### config.mk
export PLATFORM = asap7
export DESIGN_NAME = noc_traffic_gen_flat
export DESIGN_NICKNAME = d
export VERILOG_FILES = /design/src/rtl/noc_traffic_gen_pkg.sv /design/src/rtl/noc_traffic_gen_if.sv /design/src/rtl/noc_traffic_gen_chan.sv /design/src/rtl/noc_traffic_gen.sv /design/src/flat_wrapper.sv
export SDC_FILE = /design/constraint.sdc
export NUM_CORES = 1
export LEC_CHECK = 0
export BUFFER_PORTS_ARGS = -buffer_cell BUFx2_ASAP7_75t_R
export CAP_MARGIN = 20
export CORE_UTILIZATION = 40
export CORNER = TC
export CTS_CLUSTER_DIAMETER = 15
export DETAILED_ROUTE_END_ITERATION = 12
export GPL_ROUTABILITY_DRIVEN = 0
export HOLD_SLACK_MARGIN = 3.0
export PLACE_DENSITY_LB_ADDON = 0.12
export RECOVER_POWER = 100
export SETUP_SLACK_MARGIN = 5.0
export SKIP_LAST_GASP = 1
export SLEW_MARGIN = 20
export SYNTH_ARGS = -nofsm -noshare
export SYNTH_HDL_FRONTEND = slang
export SYNTH_SLANG_ARGS = --single-unit
export TNS_END_PERCENT = 10
### constraint.sdc
# times in ps, capacitances in fF
create_clock -name clk -period 580 [get_ports clk]
set_clock_uncertainty 20 [all_clocks]
set_input_delay 0 -clock clk [delete_from_list [all_inputs] [get_ports clk]]
set_output_delay 0 -clock clk [all_outputs]
set_load 1 [all_outputs]
### src/rtl/noc_traffic_gen_pkg.sv
// Shared types and flit packing helpers for the NoC traffic generator.
// Flit layout, MSB first: type[1:0] | dest[ID_W] | src[ID_W] | payload.
package noc_traffic_gen_pkg;

  typedef enum logic [1:0] {
    FT_BODY   = 2'b00,
    FT_HEAD   = 2'b01,
    FT_TAIL   = 2'b10,
    FT_SINGLE = 2'b11
  } flit_type_e;

  typedef enum logic [1:0] {
    TG_UNIFORM   = 2'd0,
    TG_TRANSPOSE = 2'd1,
    TG_HOTSPOT   = 2'd2,
    TG_NEIGHBOUR = 2'd3
  } tg_mode_e;

  localparam logic [15:0] LFSR_TAPS   = 16'hB400;
  localparam logic [15:0] SEED_STRIDE = 16'h9E37;
  localparam int          TYPE_W      = 2;
  localparam int          SEQ_W       = 16;
  localparam int          PACK_MAX_W  = 128;

  function automatic int type_lsb(int flit_w);
    return flit_w - TYPE_W;
  endfunction

  function automatic int dest_lsb(int flit_w, int id_w);
    return flit_w - TYPE_W - id_w;
  endfunction

  function automatic int src_lsb(int flit_w, int id_w);
    return flit_w - TYPE_W - 2 * id_w;
  endfunction

  // Result is left wide; callers truncate to their FLIT_W. dest/src must be
  // zero above id_w.
  function automatic logic [PACK_MAX_W-1:0] pack_flit(flit_type_e t, logic [7:0] dest,
                                                      logic [7:0] src, logic [SEQ_W-1:0] payload,
                                                      int flit_w, int id_w);
    logic [PACK_MAX_W-1:0] f;
    f = PACK_MAX_W'(payload);
    f = f | (PACK_MAX_W'(src) << src_lsb(flit_w, id_w));
    f = f | (PACK_MAX_W'(dest) << dest_lsb(flit_w, id_w));
    f = f | (PACK_MAX_W'(t) << type_lsb(flit_w));
    return f;
  endfunction

endpackage

### src/rtl/noc_traffic_gen_if.sv
// Router-input flit bus: one valid/ready flit channel per node, flattened.
interface noc_traffic_gen_if #(
  parameter int N_NODES = 4,
  parameter int FLIT_W  = 32
);
  logic [N_NODES*FLIT_W-1:0] flit;
  logic [N_NODES-1:0]        valid;
  logic [N_NODES-1:0]        ready;

  modport master (output flit, output valid, input ready);
  modport slave  (input flit, input valid, output ready);
endinterface

### src/rtl/noc_traffic_gen_chan.sv
// One injector channel: free-running LFSR, packet FSM, registered flit
// output and packet/flit counters.
module noc_traffic_gen_chan
  import noc_traffic_gen_pkg::*;
#(
  parameter int          N_NODES    = 4,
  parameter int          FLIT_W     = 32,
  parameter int          PKT_LEN    = 4,
  parameter int          CHAN_ID    = 0,
  parameter int          HOTSPOT_ID = 0,
  parameter logic [15:0] SEED       = 16'hACE1
) (
  input  logic              clk,
  input  logic              rst_n,
  input  logic              enable_i,
  input  logic [1:0]        mode_i,
  input  logic [7:0]        rate_i,
  input  logic              ready_i,
  output logic [FLIT_W-1:0] flit_o,
  output logic              valid_o,
  output logic [31:0]       pkt_cnt_o,
  output logic [31:0]       flit_cnt_o,
  output logic              idle_o
);
  localparam int ID_W = $clog2(N_NODES);
  localparam logic [15:0] SEED_SUM  = SEED + SEED_STRIDE * 16'(CHAN_ID + 1);
  localparam logic [15:0] LFSR_INIT = (SEED_SUM == 16'h0000) ? 16'h0001 : SEED_SUM;
  localparam logic [ID_W-1:0] SELF  = ID_W'(CHAN_ID);
  localparam logic [ID_W-1:0] NEXT  = ID_W'((CHAN_ID + 1) % N_NODES);
  localparam logic [ID_W-1:0] TRANS = ID_W'(N_NODES - 1 - CHAN_ID);
  localparam logic [ID_W-1:0] HOT   = (CHAN_ID == HOTSPOT_ID) ?
                                      ID_W'((HOTSPOT_ID + 1) % N_NODES) : ID_W'(HOTSPOT_ID);

  localparam logic [2:0] S_IDLE   = 3'd0;
  localparam logic [2:0] S_HEAD   = 3'd1;
  localparam logic [2:0] S_BODY   = 3'd2;
  localparam logic [2:0] S_TAIL   = 3'd3;
  localparam logic [2:0] S_SINGLE = 3'd4;

  logic [2:0]        state_q, state_d;
  logic [15:0]       lfsr_q, lfsr_d;
  logic [15:0]       seq_q, seq_d;
  logic [15:0]       idx_q, idx_d, nidx;
  logic              valid_q, valid_d;
  logic [FLIT_W-1:0] flit_q, flit_d;
  logic [31:0]       pkt_q, pkt_d, fcnt_q, fcnt_d;
  logic [ID_W-1:0]   dest_q, dest_d, rnd_dest, dest_sel;
  logic              inject, xfer;

  function automatic logic [FLIT_W-1:0] mk(flit_type_e t, logic [ID_W-1:0] d, logic [15:0] pl);
    return FLIT_W'(pack_flit(t, 8'(d), 8'(SELF), pl, FLIT_W, ID_W));
  endfunction

  always_comb begin
    lfsr_d   = {1'b0, lfsr_q[15:1]} ^ (lfsr_q[0] ? LFSR_TAPS : 16'h0000);
    rnd_dest = lfsr_q[15 -: ID_W];
    case (tg_mode_e'(mode_i))
      TG_UNIFORM:   dest_sel = (rnd_dest == SELF) ? NEXT : rnd_dest;
      TG_TRANSPOSE: dest_sel = TRANS;
      TG_HOTSPOT:   dest_sel = HOT;
      default:      dest_sel = NEXT;
    endcase
    inject  = enable_i && (rate_i == 8'hFF || lfsr_q[7:0] < rate_i);
    xfer    = valid_q && ready_i;
    nidx    = idx_q + 16'd1;
    state_d = state_q;
    valid_d = valid_q;
    flit_d  = flit_q;
    dest_d  = dest_q;
    idx_d   = idx_q;
    seq_d   = seq_q;
    pkt_d   = pkt_q;
    fcnt_d  = fcnt_q + 32'(xfer);
    case (state_q)
      S_IDLE: if (inject) begin
        dest_d  = dest_sel;
        idx_d   = 16'd0;
        valid_d = 1'b1;
        state_d = (PKT_LEN == 1) ? S_SINGLE : S_HEAD;
        flit_d  = mk((PKT_LEN == 1) ? FT_SINGLE : FT_HEAD, dest_sel, seq_q);
      end
      S_HEAD, S_BODY: if (xfer) begin
        // body/tail payload carries the flit index within the packet
        idx_d = nidx;
        if (nidx == 16'(PKT_LEN - 1)) begin
          state_d = S_TAIL;
          flit_d  = mk(FT_TAIL, dest_q, nidx);
        end else begin
          state_d = S_BODY;
          flit_d  = mk(FT_BODY, dest_q, nidx);
        end
      end
      default: if (xfer) begin
        state_d = S_IDLE;
        valid_d = 1'b0;
        seq_d   = seq_q + 16'd1;
        pkt_d   = pkt_q + 32'd1;
      end
    endcase
  end

  always_ff @(posedge clk or negedge rst_n) begin
    if (!rst_n) begin
      state_q <= S_IDLE;
      lfsr_q  <= LFSR_INIT;
      valid_q <= 1'b0;
      flit_q  <= '0;
      dest_q  <= '0;
      idx_q   <= '0;
      seq_q   <= '0;
      pkt_q   <= '0;
      fcnt_q  <= '0;
    end else begin
      state_q <= state_d;
      lfsr_q  <= lfsr_d;
      valid_q <= valid_d;
      flit_q  <= flit_d;
      dest_q  <= dest_d;
      idx_q   <= idx_d;
      seq_q   <= seq_d;
      pkt_q   <= pkt_d;
      fcnt_q  <= fcnt_d;
    end
  end

  assign flit_o     = flit_q;
  assign valid_o    = valid_q;
  assign pkt_cnt_o  = pkt_q;
  assign flit_cnt_o = fcnt_q;
  assign idle_o     = (state_q == S_IDLE);

endmodule

### src/rtl/noc_traffic_gen.sv
// NoC traffic generator: N_NODES independent injector channels driving the
// router input flit bus, plus a global idle indication.
module noc_traffic_gen
  import noc_traffic_gen_pkg::*;
#(
  parameter int          N_NODES    = 4,
  parameter int          FLIT_W     = 32,
  parameter int          PKT_LEN    = 4,
  parameter logic [15:0] SEED       = 16'hACE1,
  parameter int          HOTSPOT_ID = 0
) (
  input  logic                  clk,
  input  logic                  rst_n,
  input  logic                  enable_i,
  input  logic [1:0]            mode_i,
  input  logic [7:0]            rate_i,
  noc_traffic_gen_if.master     tx,
  output logic [N_NODES*32-1:0] pkt_cnt_o,
  output logic [N_NODES*32-1:0] flit_cnt_o,
  output logic                  idle_o
);
  logic [N_NODES-1:0][FLIT_W-1:0] flit_w;
  logic [N_NODES-1:0]             valid_w;
  logic [N_NODES-1:0][31:0]       pkt_w, fcnt_w;
  logic [N_NODES-1:0]             chan_idle;

  for (genvar p = 0; p < N_NODES; p++) begin : g_chan
    noc_traffic_gen_chan #(
      .N_NODES(N_NODES), .FLIT_W(FLIT_W), .PKT_LEN(PKT_LEN),
      .CHAN_ID(p), .HOTSPOT_ID(HOTSPOT_ID), .SEED(SEED)
    ) u_chan (
      .clk       (clk),
      .rst_n     (rst_n),
      .enable_i  (enable_i),
      .mode_i    (mode_i),
      .rate_i    (rate_i),
      .ready_i   (tx.ready[p]),
      .flit_o    (flit_w[p]),
      .valid_o   (valid_w[p]),
      .pkt_cnt_o (pkt_w[p]),
      .flit_cnt_o(fcnt_w[p]),
      .idle_o    (chan_idle[p])
    );
  end

  assign tx.flit    = flit_w;
  assign tx.valid   = valid_w;
  assign pkt_cnt_o  = pkt_w;
  assign flit_cnt_o = fcnt_w;
  assign idle_o     = (&chan_idle) && !enable_i;

endmodule

### src/flat_wrapper.sv
// flat-port wrapper written by rule: the top's interface ports become plain ports
module noc_traffic_gen_flat import noc_traffic_gen_pkg::*;
#(
  parameter int          N_NODES    = 4,
  parameter int          FLIT_W     = 32,
  parameter int          PKT_LEN    = 4,
  parameter logic [15:0] SEED       = 16'hACE1,
  parameter int          HOTSPOT_ID = 0
)
  (clk, rst_n, enable_i, mode_i, rate_i, pkt_cnt_o, flit_cnt_o, idle_o, tx_flit, tx_valid, tx_ready);
  noc_traffic_gen_if #(.N_NODES(N_NODES), .FLIT_W(FLIT_W)) tx_i ();
  input  logic clk;
  input  logic rst_n;
  input  logic enable_i;
  input  logic [1:0] mode_i;
  input  logic [7:0] rate_i;
  output logic [N_NODES*32-1:0] pkt_cnt_o;
  output logic [N_NODES*32-1:0] flit_cnt_o;
  output logic idle_o;
  output wire logic [$bits(tx_i.flit)-1:0] tx_flit;
  output wire logic [$bits(tx_i.valid)-1:0] tx_valid;
  input wire logic [$bits(tx_i.ready)-1:0] tx_ready;
  assign tx_flit = tx_i.flit;
  assign tx_valid = tx_i.valid;
  assign tx_i.ready = tx_ready;
  noc_traffic_gen #(.N_NODES(N_NODES), .FLIT_W(FLIT_W), .PKT_LEN(PKT_LEN), .SEED(SEED), .HOTSPOT_ID(HOTSPOT_ID)) u_core (.clk(clk), .rst_n(rst_n), .enable_i(enable_i), .mode_i(mode_i), .rate_i(rate_i), .tx(tx_i), .pkt_cnt_o(pkt_cnt_o), .flit_cnt_o(flit_cnt_o), .idle_o(idle_o));
endmodule
==> flow_summary.yaml, run 1 <==
clock_tree:
  clk_latency_ps: 97
  clk_path_buf_depth: 3
  cts_max_level: 2
  cts_tree: "built"
  postCtsSetupRepairBufs: 0
  cts-root-buf: "BUFx8"
  path_clk_slew_ps: 16
  clock_sinks: 551
  numCtsBuffers: 34
synth:
  synth_area_leaders: "DFFASRHQNx1, XNOR2x2, INVx1"
  yosysWarnings: 1
  syn_area_sq_um: 396
  syn-mean-instance-area_sq_um: 0.155
  synthArstFlopShare_pct: 100
  yosysMostFrequentCell: "DFFASRHQNx1"
  synthFlopType: "DFFASRHQNx1"
  synth-seq-cells: 551
  syn-instance-count: 2553
  synth_top_area_share_pct: 52.7
  synth_area_leader_cell: "DFFASRHQNx1"
  ys_top_cells_by_count: "DFFASRHQNx1, INVx1, XNOR2x2"
  yosysSeqAreaShare_pct: 52.7
  synth_cell_types: 39
power_and_ir_drop:
  vdd_drop_max_uv: 2710
  power_leakage_nw: 302
  powerDensity_nw_per_um2: 6870
worst_setup_path:
  cp.arrival_ps: 521
  r2r_slack_ps: 111
  critPathCaptureType: "flip-flop"
  r2r-end: "u_core.g_chan[0].u_chan.pkt_cnt_o[27]"
  worstPathRequired_ps: 631
  path_buf_inv: 0
  crit_type: "reg -> reg"
  start_kind: "flip-flop"
  slowest_delay_ps: 84
  critPathMaxFanout: 8
  critPathTopFamily: "simple AND/OR/NAND/NOR gates"
  r2r_start: "u_core.g_chan[0].u_chan.state_q[0]"
  critical_path.slowest_cell: "DFFASRHQNx1"
  cpMostUsedCell: "OR5x1"
  crit_path_cell_trace: "OR2x4 > OR5x1 > OR5x1 > OR4x1 > OR5x1 > XNOR2x1"
  reg2regPathDepth: 6
detailed_routing:
  final_antenna_net_count: 0
  wl_m3_mm: 4.27
  post_drt_wl_per_cell_microns: 2.25
  via_per_inst: 6.91
  wl_m2_mm: 3.24
  routed_wl_mm: 8.53
  drc_errors: 0
  vias: 26235
  drt_iter0_drc: 634
  dr.pass1.iters: 4
  route.m4.wl_microns: 687
status:
  violations: "max-slew violations"
  status: "finished with violations"
placed_design:
  portBuffers: 361
  dp_hpwl_mm: 6.28
floorplan:
  std_cell_rows: 116
  io_pins: 406
  core-area_sq_um: 984
  die_area_sq_um: 1120
  start_util_pct: 40.2
  die_w_microns: 33.5
  die_y_microns: 33.5
layout:
  final_nets: 3494
  area_growth_pct: 17.6
  antennaDiodeCount: 0
  final_util_pct: 47.3
  layout-drive-gt1-share_pct: 28.9
sta:
  worst_slew_pin_slew_ps: 467
  period_minus_slack_ps: 469
  setup_viol: 0
  timing.final.crit_share_pct: 80.9
  hold_viol: 0
  rsz0062_at_grt: "false"
  timing.fmax_mhz: 2130
  max-slew-margin-rel_pct: -46.0
  slew_viol_final: 257
  timing.setup.tns_ps: 0
grt:
  grt-ovfl-total: 0
  grt_pass1_vias: 24131
  grt_use_total_pct: 8.93
  grt_pass1_wl_mm: 13.1
  grt_max_degree: 98
run:
  maxCapViolations: 0
hold_path:
  hp-class: "in -> async"
[metrics by stage]
stage               worst slack (ps)  cells  total power [mW]  hold slack [ps]  instance area [sq um]
floorplan                        163   3146              2.06            -46.7                    422
global placement                 127   3680              2.32             4.67                    449
detailed placement               124   3680              2.33             4.29                    449
CTS                              122   3793              3.23             4.99                    467
global route                    84.8   3794              3.32             7.35                    466
finish                           111   3794              3.20             10.6                    466
[power by group]
group	switching [mW]	internal (mW)	total (mW)
sequential	0.204	1.15	1.36
clock	0.416	0.468	0.884
combinational	0.485	0.472	0.957
[worst reg2reg max path, stage delays in order, from the launching register on]
cell         delay (ps)
DFFASRHQNx1          84
OR2x4                51
OR5x1                75
OR5x1                79
OR4x1                64
OR5x1                59
XNOR2x1              14
[state kept, by name, summed over array words and instances (netlist names)]
name,count
u_core.g_chan.u_chan.dest_q,8
u_core.g_chan.u_chan.flit_cnt_o,128
u_core.g_chan.u_chan.flit_o,83
u_core.g_chan.u_chan.idx_q,64
u_core.g_chan.u_chan.lfsr_q,64
u_core.g_chan.u_chan.pkt_cnt_o,128
u_core.g_chan.u_chan.seq_q,64
u_core.g_chan.u_chan.state_q,8
u_core.g_chan.u_chan.valid_o,4
[cell families after synthesis]
family / synth area share [%]
DFF: 52.7
buffers and inverters: 8.09
other: 0.0221
xor gates and xnor gates: 12.5
adders and majority gates: 0.133
AOI/OAI and AO/OA: 10.9
and+or+nand+nor: 15.6
[layer usage]
metal / global-route usage [%] / part of all wire (%) / vias to the layer above
M7: 0 / 0 / -
M6: 0 / 0 / 0
M5: 2.19 / 4.0 / 0
M4: 2.42 / 8.1 / 321
M3: 18.6 / 50 / 1286
M2: 20.5 / 38 / 15087
M1: - / - / 9541
[layout by cell type, fill, tap and decap left out, drive strengths merged, types with 7 or more instances in the layout]
master and n:
OAI22 7, OR2 64, XOR2 36, XNOR2 272, OR4 95, OR5 69, AO32 58, NAND2 55
OAI21 97, OA22 10, NOR2 64, INV 525, AND4 12, DFFASRHQN 551, AND2 75, AND3 29
OR3 182, TIEHI 551, AO221 12, BUF 473, AOI21 17, AO21 109, TIELO 44, OA211 8
OA21 51
[timing repair]
action                     in CTS  in global routing
setup endpoints to repair       0                  0
hold buffers                   51                  0
hold endpoints to repair      577                  0
[final cells by class]
type | count | area [sq um]
tie | 595 | 26.0
clock inverter | 14 | 1.20
fill | 5068 | 519
sequential | 551 | 209
inverter | 511 | 22.4
clock buffer | 48 | 12.7
timing repair buffer | 425 | 31.0
multi-input combinational | 1359 | 155
tap | 291 | 8.49
[how the worst max path moves through the flow]
stage               slack (ps)  depth (start not counted)                                    end                                from
detailed placement         124                          6  u_core.g_chan[0].u_chan.pkt_cnt_o[27]  u_core.g_chan[0].u_chan.state_q[1]
global route                85                          7     u_core.g_chan[0].u_chan.lfsr_q[14]                               rst_n
global placement           127                          6  u_core.g_chan[0].u_chan.pkt_cnt_o[27]  u_core.g_chan[0].u_chan.state_q[1]
floorplan                  163                          9  u_core.g_chan[0].u_chan.pkt_cnt_o[27]  u_core.g_chan[0].u_chan.state_q[1]
CTS                        122                          6  u_core.g_chan[0].u_chan.pkt_cnt_o[27]  u_core.g_chan[0].u_chan.state_q[1]
finish                     111                          6  u_core.g_chan[0].u_chan.pkt_cnt_o[27]  u_core.g_chan[0].u_chan.state_q[0]
Power figures use the tool's default switching activity.
==> inputs of run 2 (changes only) <==
- clock period: 580 -> 400 ps (I/O delays scaled with it)
==> flow_summary.yaml, run 2 (synthesis results as in run 1) <==
sta:
  worst_slew_pin_slew_ps: 465
  setup_viol: 0
  timing.fmax_mhz: 2560
  max-slew-margin-rel_pct: -45.2
  timing.final.ws_setup_ps: 10.1
  slew_viol_final: 198
  rsz0062_at_grt: "true"
  holdWs_ps: 9.94
  timing.final.crit_share_pct: 97.5
  period_minus_slack_ps: 390
  hold_viol: 0
layout:
  final_nets: 3590
  fin_cells: 3889
  layout_common_cells: "DFFASRHQNx1, TIEHIx1, INVx1"
  area_growth_pct: 19.8
  antennaDiodeCount: 0
  layout-drive-gt1-share_pct: 30.8
  final_util_pct: 48.2
hold_path:
  hold_start: "rate_i[4]"
  hp-class: "in -> reg"
worst_setup_path:
  start_kind: "flip-flop"
  slowest_delay_ps: 65
  critical_path.slowest_cell: "DFFASRHQNx1"
  crit_type: "reg -> reg"
  cp.arrival_ps: 441
  critPathMaxFanout: 8
  worstPathRequired_ps: 451
  critPathTopFamily: "simple AND/OR/NAND/NOR gates"
  critPathCaptureType: "flip-flop"
  path_buf_inv: 1
  crit_start: "u_core.g_chan[2].u_chan.pkt_cnt_o[5]"
  crit_path_cell_trace: "OR4x1 > OR5x1 > OR5x1 > BUFx2 > OR4x1 > XNOR2x2"
  r2r_start: "u_core.g_chan[2].u_chan.pkt_cnt_o[5]"
detailed_routing:
  post_drt_wl_per_cell_microns: 2.22
  dr.pass1.iters: 4
  routed_wl_mm: 8.63
  top_layer: "M5"
  via_per_inst: 6.85
  wl_m2_mm: 3.30
  drc_errors: 0
  vias: 26634
  route.m4.wl_microns: 659
  wl_m3_mm: 4.32
  final_antenna_net_count: 0
  drt_iter0_drc: 497
floorplan:
  die_w_microns: 33.5
  die_y_microns: 33.5
  io_pins: 406
  std_cell_rows: 116
  core-area_sq_um: 984
  start_util_pct: 40.2
  die_area_sq_um: 1120
grt:
  grt_max_degree: 100
  grt_pass1_vias: 24972
  grt-ovfl-total: 0
  grt_use_total_pct: 9.05
  grt_pass1_wl_mm: 13.3
power_and_ir_drop:
  power_mw: 4.77
  vdd_drop_max_uv: 4170
  internal-power_mw: 3.16
  powerDensity_nw_per_um2: 10100
  pwr-share-clk_pct: 28.2
  power_leakage_nw: 318
  pwr-share-comb_pct: 31.7
  p_sw_share_pct: 33.8
  pwr-share-seq_pct: 40.1
  power.switching_mw: 1.61
placed_design:
  dp_hpwl_mm: 6.37
  dp_slack_ps: 11.2
  portBuffers: 361
  dpl.cell_count: 3773
clock_tree:
  numCtsBuffers: 35
  clk_latency_ps: 94
  cts_tree: "built"
  clk_path_buf_depth: 3
  cts-root-buf: "BUFx8"
  cts_max_level: 2
  path_clk_slew_ps: 17
  clock_sinks: 551
status:
  status: "finished with violations"
  violations: "max-slew violations"
run:
  maxCapViolations: 0
==> run 2: layer usage <==
metal / up-vias / global-route usage [%]
M4: 310 / 2.22
M2: 15261 / 20.9
M5: 0 / 2.31
M1: 9733 / -
M6: 0 / 0
M3: 1330 / 18.9
M7: - / 0
==> run 2: area by class of cell <==
class,count,area (sq um)
Clock inverter,8,0.802
Inverter,511,22.4
Tie cell,595,26.0
Fill cell,5049,510
Clock buffer,54,14.2
Timing Repair Buffer,520,38.8
Tap cell,291,8.49
Sequential cell,551,209
Multi-Input combinational cell,1359,155
==> run 2: path summary, 6_finish.rpt <==
path                                                               end  slack [ps]  cells past startpoint
worst min register to register       u_core.g_chan[3].u_chan.lfsr_q[8]          18                      1
worst max-delay path             u_core.g_chan[2].u_chan.pkt_cnt_o[23]          10                      6
worst min-delay path                 u_core.g_chan[3].u_chan.dest_q[0]          10                      6
worst max register to register   u_core.g_chan[2].u_chan.pkt_cnt_o[23]          10                      6
max in group asynchronous       u_core.g_chan[2].u_chan.flit_cnt_o[25]         111                      8
min in group asynchronous        u_core.g_chan[3].u_chan.pkt_cnt_o[27]          48                      8
==> run 2: per-stage QoR <==
stage / setup TNS, ps / area (sq um)
global route: 0 / 475
CTS: 0 / 476
floorplan: -42.6 / 422
detailed placement: 0 / 457
global placement: 0 / 457
finish: 0 / 475
==> run 2: worst register-to-register path: cells and delay by family (launching register included) <==
family	cells	stage delay [ps]
xor gates and xnor gates	1	30
buffers and inverters	1	35
DFF	1	65
and+or+nand+nor	4	219
==> run 2: what timing repair did <==
item / 4_1_cts / 5_1_grt
hold buffers: 52 / 0
pin swaps: 1 / 1
setup buffers: 0 / 2
endpoints found under the hold margin: 770 / 0
setup endpoints to repair: 2 / 12
==> run 2: power by group through the flow <==
stage | Clock (mW) | Sequential [mW] | Combinational (mW)
after floorplan | 0 | 1.93 | 1.07
after global placement | 0 | 1.94 | 1.51
after detailed placement | 0 | 1.94 | 1.52
after CTS | 1.37 | 1.92 | 1.54
after global routing | 1.42 | 1.93 | 1.61
final | 1.35 | 1.91 | 1.51
==> inputs of run 3 (changes only) <==
- clock period: 400 -> 490 ps (I/O delays scaled with it)
==> flow_summary.yaml, run 3 (synthesis results as in run 1) <==
worst_setup_path:
  crit_type: "in -> async"
  slowest_delay_ps: 123
  critical_path.slowest_cell: "BUFx2"
  cp.arrival_ps: 530
  worstPathRequired_ps: 582
  cpMostUsedCell: "BUFx2"
  critPathMaxFanout: 97
  start_kind: "input port"
  crit_path_cell_trace: "BUFx2 > BUFx2 > BUFx2 > BUFx2 > BUFx4 > BUFx2 > BUFx2 > BUFx2 > BUFx5"
  critPathCaptureType: "async pin"
power_and_ir_drop:
  power_leakage_nw: 306
  powerDensity_nw_per_um2: 8210
  p_sw_share_pct: 34.3
  power.switching_mw: 1.32
  pwr-share-seq_pct: 41.5
  pwr-share-comb_pct: 29.9
  vdd_drop_max_uv: 3220
  internal-power_mw: 2.52
  pwr-share-clk_pct: 28.6
floorplan:
  die_area_sq_um: 1120
  die_y_microns: 33.5
  core-area_sq_um: 984
  start_util_pct: 40.2
  io_pins: 406
  std_cell_rows: 116
  die_w_microns: 33.5
detailed_routing:
  vias: 26291
  dr.pass1.iters: 4
  drt_iter0_drc: 606
  final_antenna_net_count: 0
  via_per_inst: 6.90
  routed_wl_mm: 8.53
  drc_errors: 0
  post_drt_wl_per_cell_microns: 2.24
placed_design:
  dp_hpwl_mm: 6.25
  dp_slack_ps: 62.7
  portBuffers: 361
  dpl.cell_count: 3695
grt:
  grt_pass1_vias: 24610
  grt_use_total_pct: 8.95
  grt-ovfl-total: 0
  grt_pass1_wl_mm: 13.2
  grt_max_degree: 136
layout:
  final_util_pct: 47.6
  layout-drive-gt1-share_pct: 29.2
  layout_common_cells: "DFFASRHQNx1, TIEHIx1, INVx1"
  fillers: 5078
  antennaDiodeCount: 0
  final_nets: 3510
  fin_cells: 3810
  area_growth_pct: 18.3
sta:
  holdWs_ps: 8.67
  timing.fmax_mhz: 2280
  timing.final.crit_share_pct: 89.4
  timing.final.ws_setup_ps: 51.9
  max-slew-margin-rel_pct: -42.5
  slew_viol_final: 127
  rsz0062_at_grt: "false"
  period_minus_slack_ps: 438
  timing.setup.tns_ps: 0
  worst_slew_pin_slew_ps: 456
  setup_viol: 0
  hold_viol: 0
clock_tree:
  clock_sinks: 551
  postCtsSetupRepairBufs: 0
  cts_tree: "built"
  cts_max_level: 2
  cts-root-buf: "BUFx8"
  cts_hold_buf: 51
  path_clk_slew_ps: 17
  clk_path_buf_depth: 3
  numCtsBuffers: 35
  clk_latency_ps: 94
status:
  status: "finished with violations"
  violations: "max-slew violations"
hold_path:
  hp-class: "in -> reg"
run:
  maxCapViolations: 0
run 3: cell types whose count changed in the layout (fill, tap and decap cells not counted), sizes merged:
cell / before / now
CKINVDC: 0 / 3
INV: 519 / 520
BUF: 574 / 491
run 3: power by group through the flow:
stage	sequential, mW	combinational [mW]	clock (mW)
final	1.60	1.15	1.10
after global routing	1.61	1.22	1.16
after CTS	1.60	1.17	1.12
after detailed placement	1.62	1.15	0
after global placement	1.61	1.14	0
after floorplan	1.57	0.871	0
run 3: path summary, 6_finish.rpt:
| check | from | endpoint | slack [ps] | depth (start not counted) |
|---|---|---|---|---|
| worst min register to register | u_core.g_chan[3].u_chan.lfsr_q[8] | u_core.g_chan[3].u_chan.lfsr_q[7] | 23 | 1 |
| worst max-delay path | rst_n | u_core.g_chan[1].u_chan.pkt_cnt_o[15] | 52 | 9 |
| min in group asynchronous | rst_n | u_core.g_chan[3].u_chan.flit_cnt_o[4] | 29 | 7 |
| worst max register to register | u_core.g_chan[0].u_chan.flit_cnt_o[4] | u_core.g_chan[0].u_chan.flit_cnt_o[29] | 59 | 6 |
| worst min-delay path | mode_i[0] | u_core.g_chan[2].u_chan.dest_q[1] | 9 | 8 |
| max in group clk | u_core.g_chan[0].u_chan.flit_cnt_o[4] | u_core.g_chan[0].u_chan.flit_cnt_o[29] | 59 | 6 |
run 3: stage by stage:
| stage | area (sq um) | total power [mW] |
|---|---|---|
| 4_1_cts | 469 | 3.89 |
| 3_5_place_dp | 450 | 2.77 |
| 3_3_place_gp | 450 | 2.76 |
| 5_1_grt | 469 | 4.00 |
| 2_1_floorplan | 422 | 2.44 |
| 6_report | 469 | 3.84 |
run 3: critical path, delay by kind of cell:
kind                   cells  cell delay [ps]
buffers and inverters      9              438
run 3: final cells by class:
type                            instances  area (sq um)  share of cell area [%]
Sequential cell                       551           209                    44.6
Multi-Input combinational cell       1359           155                    33.1
Timing Repair Buffer                  440          32.3                    6.90
Tie cell                              595          26.0                    5.55
Inverter                              511          22.4                    4.77
Clock buffer                           51          13.6                    2.91
Tap cell                              291          8.49                    1.81
Clock inverter                         12          1.92                   0.411
run 3: per-layer routing:
metal | wire (microns) | vias up | part of all wire (%) | GRT usage (%)
M7 | 0 | - | 0 | 0
M6 | 0 | 0 | 0 | 0
M5 | 330 | 0 | 3.9 | 2.20
M4 | 683 | 294 | 8.0 | 2.14
M3 | 4270 | 1332 | 50 | 18.6
M2 | 3250 | 15091 | 38 | 20.8
M1 | - | 9574 | - | -
